$ cat config.mk
export PLATFORM = asap7
export DESIGN_NAME = divisor_restas_4bit
export DESIGN_NICKNAME = d
export VERILOG_FILES = /design/src/rtl/divisor_restas_4bit.sv
export SDC_FILE = /design/constraint.sdc
export NUM_CORES = 1
export LEC_CHECK = 0
export ABC_CLOCK_PERIOD_IN_PS = 325
export BUFFER_PORTS_ARGS = -buffer_cell BUFx4_ASAP7_75t_R
export CAP_MARGIN = 25
export CORE_MARGIN = 1.5
export CORE_UTILIZATION = 35
export CORNER = TC
export CTS_CLUSTER_DIAMETER = 5
export DETAILED_ROUTE_END_ITERATION = 7
export PLACE_DENSITY = 0.65
export SETUP_SLACK_MARGIN = 20.0
export SYNTH_ARGS = -nofsm -noshare
export SYNTH_HDL_FRONTEND = slang
export SYNTH_HIERARCHICAL = 1
export SYNTH_MINIMUM_KEEP_SIZE = 0
export SYNTH_SLANG_ARGS = --single-unit
$ cat constraint.sdc
# times in ps, capacitances in fF
create_clock -name clk -period 325 [get_ports clk]
set_clock_uncertainty 15 [all_clocks]
set_input_delay 32.5 -clock clk [delete_from_list [all_inputs] [get_ports clk]]
set_output_delay 32.5 -clock clk [all_outputs]
set_load 0.5 [all_outputs]
$ cat src/rtl/divisor_restas_4bit.sv
// 4-bit unsigned divider using repeated subtraction.
// A single restador_4bit subtracts the latched divisor from the running
// remainder once per cycle until the remainder drops below the divisor.

// Adder/subtractor: Sel=1 computes A-B in two's complement, Co=1 means no borrow.
module restador_4bit (
  input  logic [3:0] A,
  input  logic [3:0] B,
  input  logic       Sel,
  output logic [3:0] salida,
  output logic       Co
);

  logic [3:0] bMod;

  // Invert B and inject a carry-in when subtracting.
  always_comb begin
    bMod = B ^ {4{Sel}};
    {Co, salida} = {1'b0, A} + {1'b0, bMod} + {4'b0000, Sel};
  end

endmodule

module divisor_restas_4bit (
  input  logic       clk,
  input  logic       rst,
  input  logic       start,
  input  logic [3:0] A,
  input  logic [3:0] B,
  output logic       busy,
  output logic       done,
  output logic [3:0] cociente,
  output logic [3:0] resto,
  output logic       div_cero
);

  typedef enum logic [1:0] {
    IDLE = 2'd0,
    SUB  = 2'd1,
    DONE = 2'd2
  } state_t;

  state_t     state_q, state_d;
  logic [3:0] cociente_q, cociente_d;
  logic [3:0] resto_q, resto_d;
  logic [3:0] divisor_q, divisor_d;
  logic       divCero_q, divCero_d;

  logic [3:0] subSalida;
  logic       subCo;

  // The remainder register minus the latched divisor; only used in SUB.
  restador_4bit uRestador (
    .A      (resto_q),
    .B      (divisor_q),
    .Sel    (1'b1),
    .salida (subSalida),
    .Co     (subCo)
  );

  // State and datapath registers; reset wins over everything, including a running division.
  always_ff @(posedge clk) begin
    if (rst) begin
      state_q    <= IDLE;
      cociente_q <= 4'd0;
      resto_q    <= 4'd0;
      divisor_q  <= 4'd0;
      divCero_q  <= 1'b0;
    end else begin
      state_q    <= state_d;
      cociente_q <= cociente_d;
      resto_q    <= resto_d;
      divisor_q  <= divisor_d;
      divCero_q  <= divCero_d;
    end
  end

  // Next-state and datapath update; everything holds unless a state says otherwise.
  always_comb begin
    state_d    = state_q;
    cociente_d = cociente_q;
    resto_d    = resto_q;
    divisor_d  = divisor_q;
    divCero_d  = divCero_q;
    case (state_q)
      IDLE: begin
        if (start) begin
          state_d    = SUB;
          resto_d    = A;
          divisor_d  = B;
          cociente_d = 4'd0;
          divCero_d  = 1'b0;
        end
      end
      SUB: begin
        if (divisor_q == 4'd0) begin
          state_d    = DONE;
          divCero_d  = 1'b1;
          cociente_d = 4'hF;
        end else if (subCo) begin
          resto_d    = subSalida;
          cociente_d = cociente_q + 4'd1;
        end else begin
          state_d = DONE;
        end
      end
      DONE: begin
        state_d = IDLE;
      end
      default: begin
        state_d = IDLE;
      end
    endcase
  end

  // Status flags come straight from the state register, results from their registers.
  always_comb begin
    busy     = (state_q == SUB);
    done     = (state_q == DONE);
    cociente = cociente_q;
    resto    = resto_q;
    div_cero = divCero_q;
  end

endmodule

==> results of run 1 <==
-- repair_timing --
| action | 4_1_cts | 5_1_grt |
|---|---|---|
| gates cloned | 1 | 0 |
| hold endpoints to repair | 4 | 0 |
| endpoints found under the setup margin | 9 | 11 |
| pin swaps | 3 | 0 |
| setup buffers | 3 | 1 |
| gates resized for setup | 0 | 2 |
| hold buffers | 1 | 0 |
-- metrics by stage --
stage                     total power, mW  hold slack, ps  worst slack [ps]  setup TNS [ps]  std cells
after detailed placement            0.157            41.7             -26.1            -180        206
after CTS                           0.189            5.70             -15.3            -107        215
final                               0.190            5.90             -12.1           -81.1        216
after floorplan                     0.135            13.2             -16.0            -101        132
after global routing                0.198            3.32             -24.8            -181        216
after global placement              0.157            41.9             -20.3            -128        206
-- worst min-delay path: stages --
cell and delay [ps]:
BUFx2_ASAP7_75t_R 13, BUFx4_ASAP7_75t_R 25, AOI211x1_ASAP7_75t_R 10
-- per-layer routing --
| layer | up-vias | part of all wire | track usage |
|---|---|---|---|
| M6 | 0 | 0 | 0 |
| M1 | 505 | - | - |
| M2 | 618 | 0.37 | 0.0877 |
| M5 | 0 | 0.053 | 0.0189 |
| M3 | 45 | 0.50 | 0.0928 |
| M7 | - | 0 | 0 |
| M4 | 18 | 0.070 | 0.0160 |
-- sequential cells by signal, indices dropped and copies added, names as in the netlist --
register / flops
cociente: 4
div_cero: 1
divisor_q: 4
resto: 4
state_q: 2
-- final cells by class --
class | instances | area (µm²)
Multi-Input combinational cell | 84 | 9.52
Clock buffer | 4 | 0.292
Inverter | 25 | 1.15
Fill cell | 213 | 19.9
Tie cell | 7 | 0.306
Sequential cell | 15 | 4.37
Timing Repair Buffer | 35 | 3.35
Tap cell | 46 | 1.34
-- cells in the final DEF (no fill, tap or decap) --
master                synthesis  final
NAND2x1_ASAP7_75t_R           3      3
OR3x1_ASAP7_75t_R             3      3
OA211x2_ASAP7_75t_R           6      6
OR4x1_ASAP7_75t_R             1      1
AND3x1_ASAP7_75t_R            7      7
NOR2x2_ASAP7_75t_R            1      1
NAND3x1_ASAP7_75t_R           1      1
TIEHIx1_ASAP7_75t_R           1      7
XNOR2x1_ASAP7_75t_R           1      1
AND2x2_ASAP7_75t_R            8      7
AOI21x1_ASAP7_75t_R           4      4
INVx1_ASAP7_75t_R            25     22
AND3x2_ASAP7_75t_R            2      2
FAx1_ASAP7_75t_R              1      1
AOI211x1_ASAP7_75t_R          4      4
AO21x2_ASAP7_75t_R            1      1
OA31x2_ASAP7_75t_R            1      2
BUFx2_ASAP7_75t_R             1      5
OA21x2_ASAP7_75t_R            6      6
DFFHQNx1_ASAP7_75t_R         15     15
AND2x4_ASAP7_75t_R            0      1
BUFx4_ASAP7_75t_R             0     21
XNOR2x2_ASAP7_75t_R           3      3
AO21x1_ASAP7_75t_R           11     11
BUFx3_ASAP7_75t_R             0     13
AND4x2_ASAP7_75t_R            2      2
NOR2x1_ASAP7_75t_R            3      3
INVx3_ASAP7_75t_R             0      1
XOR2x2_ASAP7_75t_R            4      4
AO32x1_ASAP7_75t_R            4      4
OR2x2_ASAP7_75t_R             5      5
INVx2_ASAP7_75t_R             0      2
MAJx2_ASAP7_75t_R             1      1
-- worst paths after layout --
| check | start | to | cells after the start |
|---|---|---|---|
| setup / recovery | divisor_q[0] | resto[2] | 11 |
| hold / removal | rst | resto[3] | 3 |
| setup reg to reg | divisor_q[0] | resto[2] | 11 |
| hold reg to reg | resto[2] | resto[2] | 2 |
-- kinds of logic after synthesis --
logic type	after synthesis
xor gates and xnor gates	8
other	1
AOI/OAI and AO/OA	37
and+or+nand+nor	36
DFF	15
adders and majority gates	2
buffers and inverters	27
-- power groups by stage --
| stage | Sequential [mW] | Combinational [mW] | Clock (mW) |
|---|---|---|---|
| 3_5_place_dp | 0.0698 | 0.0871 | 0 |
| 2_1_floorplan | 0.0692 | 0.0655 | 0 |
| 6_report | 0.0676 | 0.0928 | 0.0298 |
| 5_1_grt | 0.0678 | 0.0981 | 0.0322 |
| 3_3_place_gp | 0.0698 | 0.0869 | 0 |
| 4_1_cts | 0.0676 | 0.0913 | 0.0303 |
==> run_results.csv, run 1 <==
group,metric,value,unit
clock_network,cts_tree,"built",
synth,synth_warnings,33,
placement,placedInstanceArea,19.3,µm²
synth,synth_comb_area_leader,"compound AO/OA/AOI/OAI gates",
worst_hold_path,worstHoldPathType,"in -> reg",
cells_and_area,drive_above_1_share,0.488,
grt,gr-usage-all-layers,0.0444,
clock_network,h_tree_levels,1,
cells_and_area,diodes,0,
floorplan,dieHeight,9.54,µm
cells_and_area,layout.cell_area.non_filler,20.3,µm²
synth,synth-xor-area-share,0.0867,
synth,synth_largest_type_area_fraction,0.292,
grt,vias_in_the_first_global_route,1214,
synth,yosys_register_bits,15,
placement,gp_routability_congestion,0.499,
grt,grt_overflow,0,
synth,syn_area,15.0,µm²
setup_path,critical_path.n_buffers_inverters,3,
routing,routed_length_on_m2,112,µm
routing,wl_per_cell,1.40,µm
synth,netlist_top_cells_count,"INVx1_ASAP7_75t_R (25), DFFHQNx1_ASAP7_75t_R (15), AO21x1_ASAP7_75t_R (11)",
cells_and_area,area_delta_synth_final,35.8,%
synth,average_footprint_of_a_synthesized_cell,0.119,µm²
routing,routed-via-count,1186,
routing,postRouteAntennaNets,0,
setup_path,crit_required,340,ps
timing,max_clock_freq,2.97,GHz
synth,synth_seq_area_share,0.292,
timing,unrepaired_setup_endpoints_after_global_routing,"yes",
setup_path,worst_setup_path_end_kind,"flop",
setup_path,slowest_stage,"DFFHQNx1_ASAP7_75t_R",
floorplan,initial_core_util,0.372,
synth,ys_async_sr_fraction,0,
outcome,violated_checks,"setup timing",
routing,routed_wirelength,302,µm
routing,detail_route.first_pass.iterations,2,
grt,grt_max_degree,12,
cells_and_area,finish.net_count,183,
timing,final.period_utilization,1.04,
clock_network,cts_max_path_buffers,2,
outcome,outcome,"finished with violations",
routing,routed_via_density,5.49,
setup_path,setup.worst_path.start_class,"flop",
floorplan,die_w,9.54,µm
clock_network,tritoncts.num_buffers,3,
clock_network,cts.sink_count,15,
power,p_sw,0.0610,mW
floorplan,core_region_area,40.2,µm²
clock_network,clock_latency,43,ps
routing,routed-wl-m3,152,µm
floorplan,die-area,91.0,µm²
setup_path,critical_path_arrival,352,ps
synth,synth_adder_area_share,0.0224,
power,power_density,9350,nW/µm²
cells_and_area,layout.core_utilization,0.505,
routing,drc,0,
clock_network,cts_root_buffer,"BUFx2_ASAP7_75t_R",
power,combPwrFrac,0.488,
floorplan,placement_rows,23,
synth,synthMostInstantiatedCell,"INVx1_ASAP7_75t_R",
floorplan,top_level_ports,22,
synth,netlist_top_cells_area,"DFFHQNx1_ASAP7_75t_R (29%), INVx1_ASAP7_75t_R (7.3%), AO21x1_ASAP7_75t_R (6.4%)",
timing,layout_min_cycle_time,337,ps
timing,hold_violations,0,
power,leakage,17.9,nW
routing,detail_route.iter0.violations,40,
timing,timing_worst_slew_pin_value,65.1,ps
synth,synthFlopType,"DFFHQNx1_ASAP7_75t_R",
setup_path,regToRegSetupSlack,-12,ps
timing,setup_viol,9,
job,max_cap_viol_count,0,
power,internal-power,0.129,mW
synth,synth.lib_cells_used.distinct,29,
clock_network,clk_transition_reported_paths,27,ps
synth,netlist.top_cell.by_area,"DFFHQNx1_ASAP7_75t_R",
timing,slew_headroom,0.797,
synth,synth-compound-area-share,0.282,
power,swShare,0.321,
setup_path,slowest_delay,62,ps
placement,detailedPlacementHpwl,246,µm
setup_path,timing.critical_path.cells,"INVx2 -> AND2x2 -> AO21x2 -> FAx1 -> INVx1 -> OR4x1 -> AND2x4 -> INVx3 -> OA31x2 -> NOR2x2 -> AOI211x1",
power,seq_power_share,0.355,
grt,wire_length_of_the_first_global_routing_pass,515,µm
power,worst_ir_drop_vdd,2.30,mV
routing,wl_m4,21,µm
power,power.share.clock,0.157,
timing,worst_slack,-12.1,ps
placement,port_buffers,21,
setup_path,critical_path_peak_fanout,5,
synth,synthSimpleGateAreaFrac,0.226,
setup_path,cp_top_family,"simple AND/OR/NAND/NOR gates",
timing,timing_max_transition_violations_final,0,
setup_path,crit_type,"reg -> reg",
synth,postSynthCellCount,126,
Power figures use the tool's default switching activity.
==> inputs of run 2 (changes only) <==
Settings changed: PLACE_DENSITY 0.65 to 0.63.
==> run_results.csv, run 2 (synthesized netlist as in run 1, its figures left out) <==
group,metric,value,unit
grt,vias_in_the_first_global_route,1222,
clock_network,cts_max_path_buffers,2,
routing,detail_route.iter0.violations,11,
clock_network,cts_root_buffer,"BUFx2_ASAP7_75t_R",
setup_path,critical_path_peak_fanout,4,
outcome,violated_checks,"setup timing",
routing,drc,0,
power,worst_ir_drop_vdd,2.72,mV
clock_network,clock_latency,43,ps
setup_path,regToRegSetupSlack,-23,ps
placement,place.detailed.instances,204,
timing,unrepaired_setup_endpoints_after_global_routing,"yes",
cells_and_area,instances_no_fill,214,
grt,grt_busiest_layer,"M3",
clock_network,cts.sink_count,15,
clock_network,clk_transition_reported_paths,26,ps
setup_path,worst_r2r_path_depth,11,
timing,layout_min_cycle_time,348,ps
cells_and_area,diodes,0,
routing,wl_m4,18,µm
worst_hold_path,worstHoldPathType,"in -> reg",
routing,routed-via-count,1190,
placement,detailedPlacementHpwl,260,µm
power,leakage,17.9,nW
job,max_cap_viol_count,0,
cells_and_area,multi_input_gate_area,9.46,µm²
setup_path,rr_endpoint,"cociente[2]",
clock_network,h_tree_levels,1,
setup_path,rr_startpoint,"divisor_q[0]",
setup_path,worst_setup_path_end_kind,"flop",
placement,port_buffers,21,
setup_path,crit_required,353,ps
cells_and_area,seq_area,4.37,µm²
grt,grt_util_m4,0.0137,
worst_hold_path,hold-path-endpoint,"resto[3]",
floorplan,initial_core_util,0.372,
routing,routed_length_on_m2,115,µm
clock_network,cts_tree,"built",
floorplan,die_w,9.54,µm
cells_and_area,area_delta_synth_final,35.1,%
grt,grt_overflow,0,
cells_and_area,drive_above_1_share,0.488,
grt,use_m2,0.0845,
grt,gr-usage-all-layers,0.0449,
timing,worst_slack,-22.6,ps
setup_path,critical_path_arrival,375,ps
timing,timing_max_transition_violations_final,0,
grt,gr-usage-m3,0.0995,
cells_and_area,mostFrequentLayoutCells,"INVx1_ASAP7_75t_R (21), BUFx4_ASAP7_75t_R (21), DFFHQNx1_ASAP7_75t_R (15), AO21x1_ASAP7_75t_R (11), BUFx3_ASAP7_75t_R (9)",
worst_hold_path,worst_hold_path_cells,3,
routing,wl_per_cell,1.48,µm
placement,gp_routability_congestion,0.496,
routing,routed_wirelength,316,µm
cells_and_area,layout.core_utilization,0.503,
timing,final.period_utilization,1.07,
routing,routed-wl-m3,165,µm
routing,detail_route.first_pass.iterations,3,
setup_path,crit_type,"reg -> reg",
floorplan,top_level_ports,22,
timing,max_clock_freq,2.88,GHz
grt,grt_max_degree,12,
timing,hold_violations,0,
floorplan,die-area,91.0,µm²
cells_and_area,finish.net_count,181,
timing,setup_viol,9,
clock_network,tritoncts.num_buffers,3,
floorplan,core_region_area,40.2,µm²
worst_hold_path,min_from,"rst",
grt,wire_length_of_the_first_global_routing_pass,525,µm
floorplan,placement_rows,23,
power,power_density,9350,nW/µm²
cells_and_area,fill_cells,197,
setup_path,setup.worst_path.start_class,"flop",
floorplan,dieHeight,9.54,µm
routing,routed_via_density,5.56,
outcome,outcome,"finished with violations",
timing,timing_worst_slew_pin_value,65.7,ps
routing,postRouteAntennaNets,0,
timing,slew_headroom,0.795,
==> run 2: cell types whose count changed in the layout (fill, tap and decap cells not counted) <==
cell	change
INVx1_ASAP7_75t_R	-1
AND2x4_ASAP7_75t_R	-1
INVx2_ASAP7_75t_R	+2
AND2x2_ASAP7_75t_R	+1
BUFx3_ASAP7_75t_R	-4
INVx3_ASAP7_75t_R	-1
BUFx6f_ASAP7_75t_R	+2
==> run 2: layer usage <==
layer,vias up,share of wire
M7,-,0
M6,0,0
M5,0,0.054
M4,21,0.057
M3,49,0.52
M2,619,0.36
M1,501,-
==> run 2: through the flow <==
step | instance area (µm²) | setup TNS (ps) | worst slack [ps] | hold WS (ps) | power [mW]
finish | 20.2 | -160 | -22.6 | 6.81 | 0.189
global route | 20.2 | -258 | -33.2 | 6.83 | 0.196
CTS | 20.1 | -140 | -19.6 | 6.73 | 0.188
detailed placement | 19.2 | -237 | -32.5 | 41.9 | 0.155
global placement | 19.2 | -176 | -25.7 | 41.6 | 0.155
floorplan | 15.3 | -101 | -16.0 | 13.2 | 0.135
==> run 2: worst max path at each step <==
stage	startpoint	endpoint	slack (ps)	cells past startpoint
after global routing	divisor_q[0]	resto[1]	-33	11
final	divisor_q[0]	cociente[2]	-23	11
after detailed placement	divisor_q[0]	resto[1]	-32	11
after floorplan	resto[0]	cociente[0]	-16	11
after CTS	divisor_q[0]	cociente[0]	-20	11
after global placement	divisor_q[0]	resto[0]	-26	11
==> run 2: what timing repair did <==
item	4_1_cts	5_1_grt
pin swaps	2	2
setup buffers	3	1
gates cloned	1	0
hold endpoints to repair	4	0
gates resized for setup	0	1
hold buffers	1	0
endpoints found under the setup margin	9	10
==> run 2: critical path: stages (launching register included) <==
cell and delay, ps:
DFFHQNx1_ASAP7_75t_R 62, INVx2_ASAP7_75t_R 15, AND2x2_ASAP7_75t_R 21, AO21x2_ASAP7_75t_R 28, FAx1_ASAP7_75t_R 27, INVx1_ASAP7_75t_R 13, OR4x1_ASAP7_75t_R 34, AND2x2_ASAP7_75t_R 25
BUFx6f_ASAP7_75t_R 18, OA211x2_ASAP7_75t_R 30, OR3x1_ASAP7_75t_R 28, AO32x1_ASAP7_75t_R 30
==> run 2: power by group <==
group | switching (mW) | internal (mW)
Sequential | 0.00467 | 0.0631
Combinational | 0.0391 | 0.0529
Clock | 0.0169 | 0.0125
Total | 0.0606 | 0.128
==> run 2: cell type report <==
class                   count  area share
flip-flops and latches     15       0.216
well taps                  46      0.0663
clock buffers               4      0.0144
multi-input cells          84       0.468
repair buffers             33       0.163
tie cells                   7      0.0151
inverters                  25      0.0570
==> inputs of run 3 (changes only) <==
==> constraint.sdc (replaced) <==
# times in ps, capacitances in fF
create_clock -name clk -period 325 [get_ports clk]
set_clock_uncertainty 15 [all_clocks]
set_input_delay 65 -clock clk [delete_from_list [all_inputs] [get_ports clk]]
set_output_delay 65 -clock clk [all_outputs]
set_load 0.5 [all_outputs]
==> run_results.csv, run 3 (synthesized netlist as in run 1, its figures left out) <==
group,metric,value,unit
routing,wl_per_cell,1.49,µm
placement,place.detailed.instances,204,
timing,worst_slack,-16.8,ps
cells_and_area,finish.net_count,181,
cells_and_area,area_delta_synth_final,35.1,%
cells_and_area,drive_above_1_share,0.500,
clock_network,clock_latency,43,ps
timing,layout_min_cycle_time,342,ps
cells_and_area,diodes,0,
placement,placement.setup.worst_slack,-27.2,ps
grt,vias_in_the_first_global_route,1212,
clock_network,clk_transition_reported_paths,27,ps
worst_hold_path,worst_hold_path_cells,2,
timing,timing_worst_slew_pin_value,69.4,ps
grt,grt_overflow,0,
timing,sum_neg_setup_slack,-131,ps
routing,routed_via_density,5.69,
setup_path,critical_path_peak_fanout,5,
timing,setup_viol,9,
outcome,outcome,"finished with violations",
setup_path,crit_type,"reg -> reg",
setup_path,worst_setup_path_end_kind,"flop",
routing,wl_m4,20,µm
floorplan,die-area,91.0,µm²
clock_network,h_tree_levels,1,
placement,detailedPlacementHpwl,259,µm
setup_path,worst_r2r_path_depth,11,
setup_path,critical_path_arrival,357,ps
power,totalPowerFinal,0.190,mW
timing,max_clock_freq,2.93,GHz
setup_path,rr_endpoint,"resto[0]",
clock_network,post_cts_hold_buffer_count,0,
setup_path,crit_required,340,ps
placement,gp_routability_congestion,0.506,
routing,routed_length_on_m2,115,µm
clock_network,cts_tree,"built",
timing,timing_max_transition_violations_final,0,
cells_and_area,mostFrequentLayoutCells,"INVx1_ASAP7_75t_R (21), BUFx4_ASAP7_75t_R (21), DFFHQNx1_ASAP7_75t_R (13), BUFx3_ASAP7_75t_R (12), AO21x1_ASAP7_75t_R (11)",
setup_path,rr_startpoint,"divisor_q[0]",
floorplan,dieHeight,9.54,µm
timing,slew_headroom,0.783,
timing,hold_violations,0,
power,power_density,9370,nW/µm²
clock_network,tritoncts.num_buffers,3,
worst_hold_path,worstHoldPathType,"in -> reg",
worst_hold_path,hold-path-endpoint,"resto[1]",
timing,final.period_utilization,1.05,
routing,postRouteAntennaNets,0,
power,worst_ir_drop_vdd,2.54,mV
grt,wire_length_of_the_first_global_routing_pass,513,µm
floorplan,placement_rows,23,
clock_network,cts.sink_count,15,
timing,unrepaired_setup_endpoints_after_global_routing,"yes",
setup_path,setup.worst_path.start_class,"flop",
grt,grt_max_degree,12,
routing,routed-wl-m3,169,µm
job,max_cap_viol_count,0,
setup_path,regToRegSetupSlack,-17,ps
routing,drc,0,
placement,port_buffers,21,
cells_and_area,instances_no_fill,214,
worst_hold_path,min_from,"rst",
grt,gr-usage-all-layers,0.0439,
routing,detail_route.iter0.violations,10,
clock_network,cts_root_buffer,"BUFx2_ASAP7_75t_R",
cells_and_area,layout.core_utilization,0.503,
floorplan,core_region_area,40.2,µm²
floorplan,initial_core_util,0.372,
clock_network,cts_max_path_buffers,2,
routing,routed-via-count,1217,
routing,routed_wirelength,318,µm
floorplan,top_level_ports,22,
routing,detail_route.first_pass.iterations,2,
power,leakage,17.8,nW
outcome,violated_checks,"setup timing",
floorplan,die_w,9.54,µm
-- run 3: cell count changes in the layout (fill, tap and decap cells not counted) --
cell	delta
INVx4_ASAP7_75t_R	+1
DFFHQNx2_ASAP7_75t_R	+2
AND2x2_ASAP7_75t_R	-1
BUFx2_ASAP7_75t_R	-1
BUFx3_ASAP7_75t_R	+3
BUFx6f_ASAP7_75t_R	-2
INVx2_ASAP7_75t_R	-1
DFFHQNx1_ASAP7_75t_R	-2
AND2x4_ASAP7_75t_R	+1
-- run 3: where the power goes --
| group | internal (mW) | leakage (nW) | switching [mW] |
|---|---|---|---|
| Sequential | 0.0633 | 3.47 | 0.00537 |
| Combinational | 0.0528 | 14.1 | 0.0387 |
| Clock | 0.0125 | 0.273 | 0.0170 |
-- run 3: timing repair --
action | in CTS | in global routing
gates cloned | 1 | 0
setup endpoints to repair | 10 | 11
endpoints found under the hold margin | 0 | 0
pin swaps | 1 | 1
setup buffers | 2 | 3
gates resized for setup | 2 | 4
-- run 3: cell type report --
type	instances	area, µm²
fillers	211	20.0
multi-input cells	84	9.52
flip-flops and latches	15	4.40
repair buffers	33	3.19
well taps	46	1.34
inverters	25	1.18
tie cells	7	0.306
clock buffers	4	0.292
-- run 3: critical path, stage by stage (launching register included) --
cell,delay (ps)
DFFHQNx1_ASAP7_75t_R,61
INVx2_ASAP7_75t_R,15
AND2x2_ASAP7_75t_R,21
AO21x2_ASAP7_75t_R,29
FAx1_ASAP7_75t_R,29
INVx1_ASAP7_75t_R,14
OR4x1_ASAP7_75t_R,36
AND2x4_ASAP7_75t_R,23
INVx4_ASAP7_75t_R,9
OA31x2_ASAP7_75t_R,36
NOR2x2_ASAP7_75t_R,21
AOI211x1_ASAP7_75t_R,17
-- run 3: worst max path at each step --
stage,to,startpoint,depth (start not counted),slack [ps]
finish,resto[0],divisor_q[0],11,-17
global placement,resto[0],divisor_q[0],11,-26
detailed placement,resto[0],divisor_q[0],11,-27
CTS,resto[0],divisor_q[0],11,-17
global route,resto[0],divisor_q[0],11,-31
floorplan,cociente[0],resto[0],11,-16
-- run 3: per-layer routing --
layer | share of wire | vias to the layer above | GRT usage
M1 | - | 502 | -
M2 | 0.36 | 632 | 0.0817
M3 | 0.53 | 62 | 0.100
M4 | 0.063 | 21 | 0.0146
M5 | 0.041 | 0 | 0.0147
M6 | 0 | 0 | 0
M7 | 0 | - | 0
-- run 3: through the flow --
step / hold WS (ps) / cell area, µm²
finish: 23.7 / 20.2
CTS: 23.2 / 19.9
global placement: 54.5 / 19.2
floorplan: 45.7 / 15.3
detailed placement: 54.7 / 19.2
global route: 22.9 / 20.2
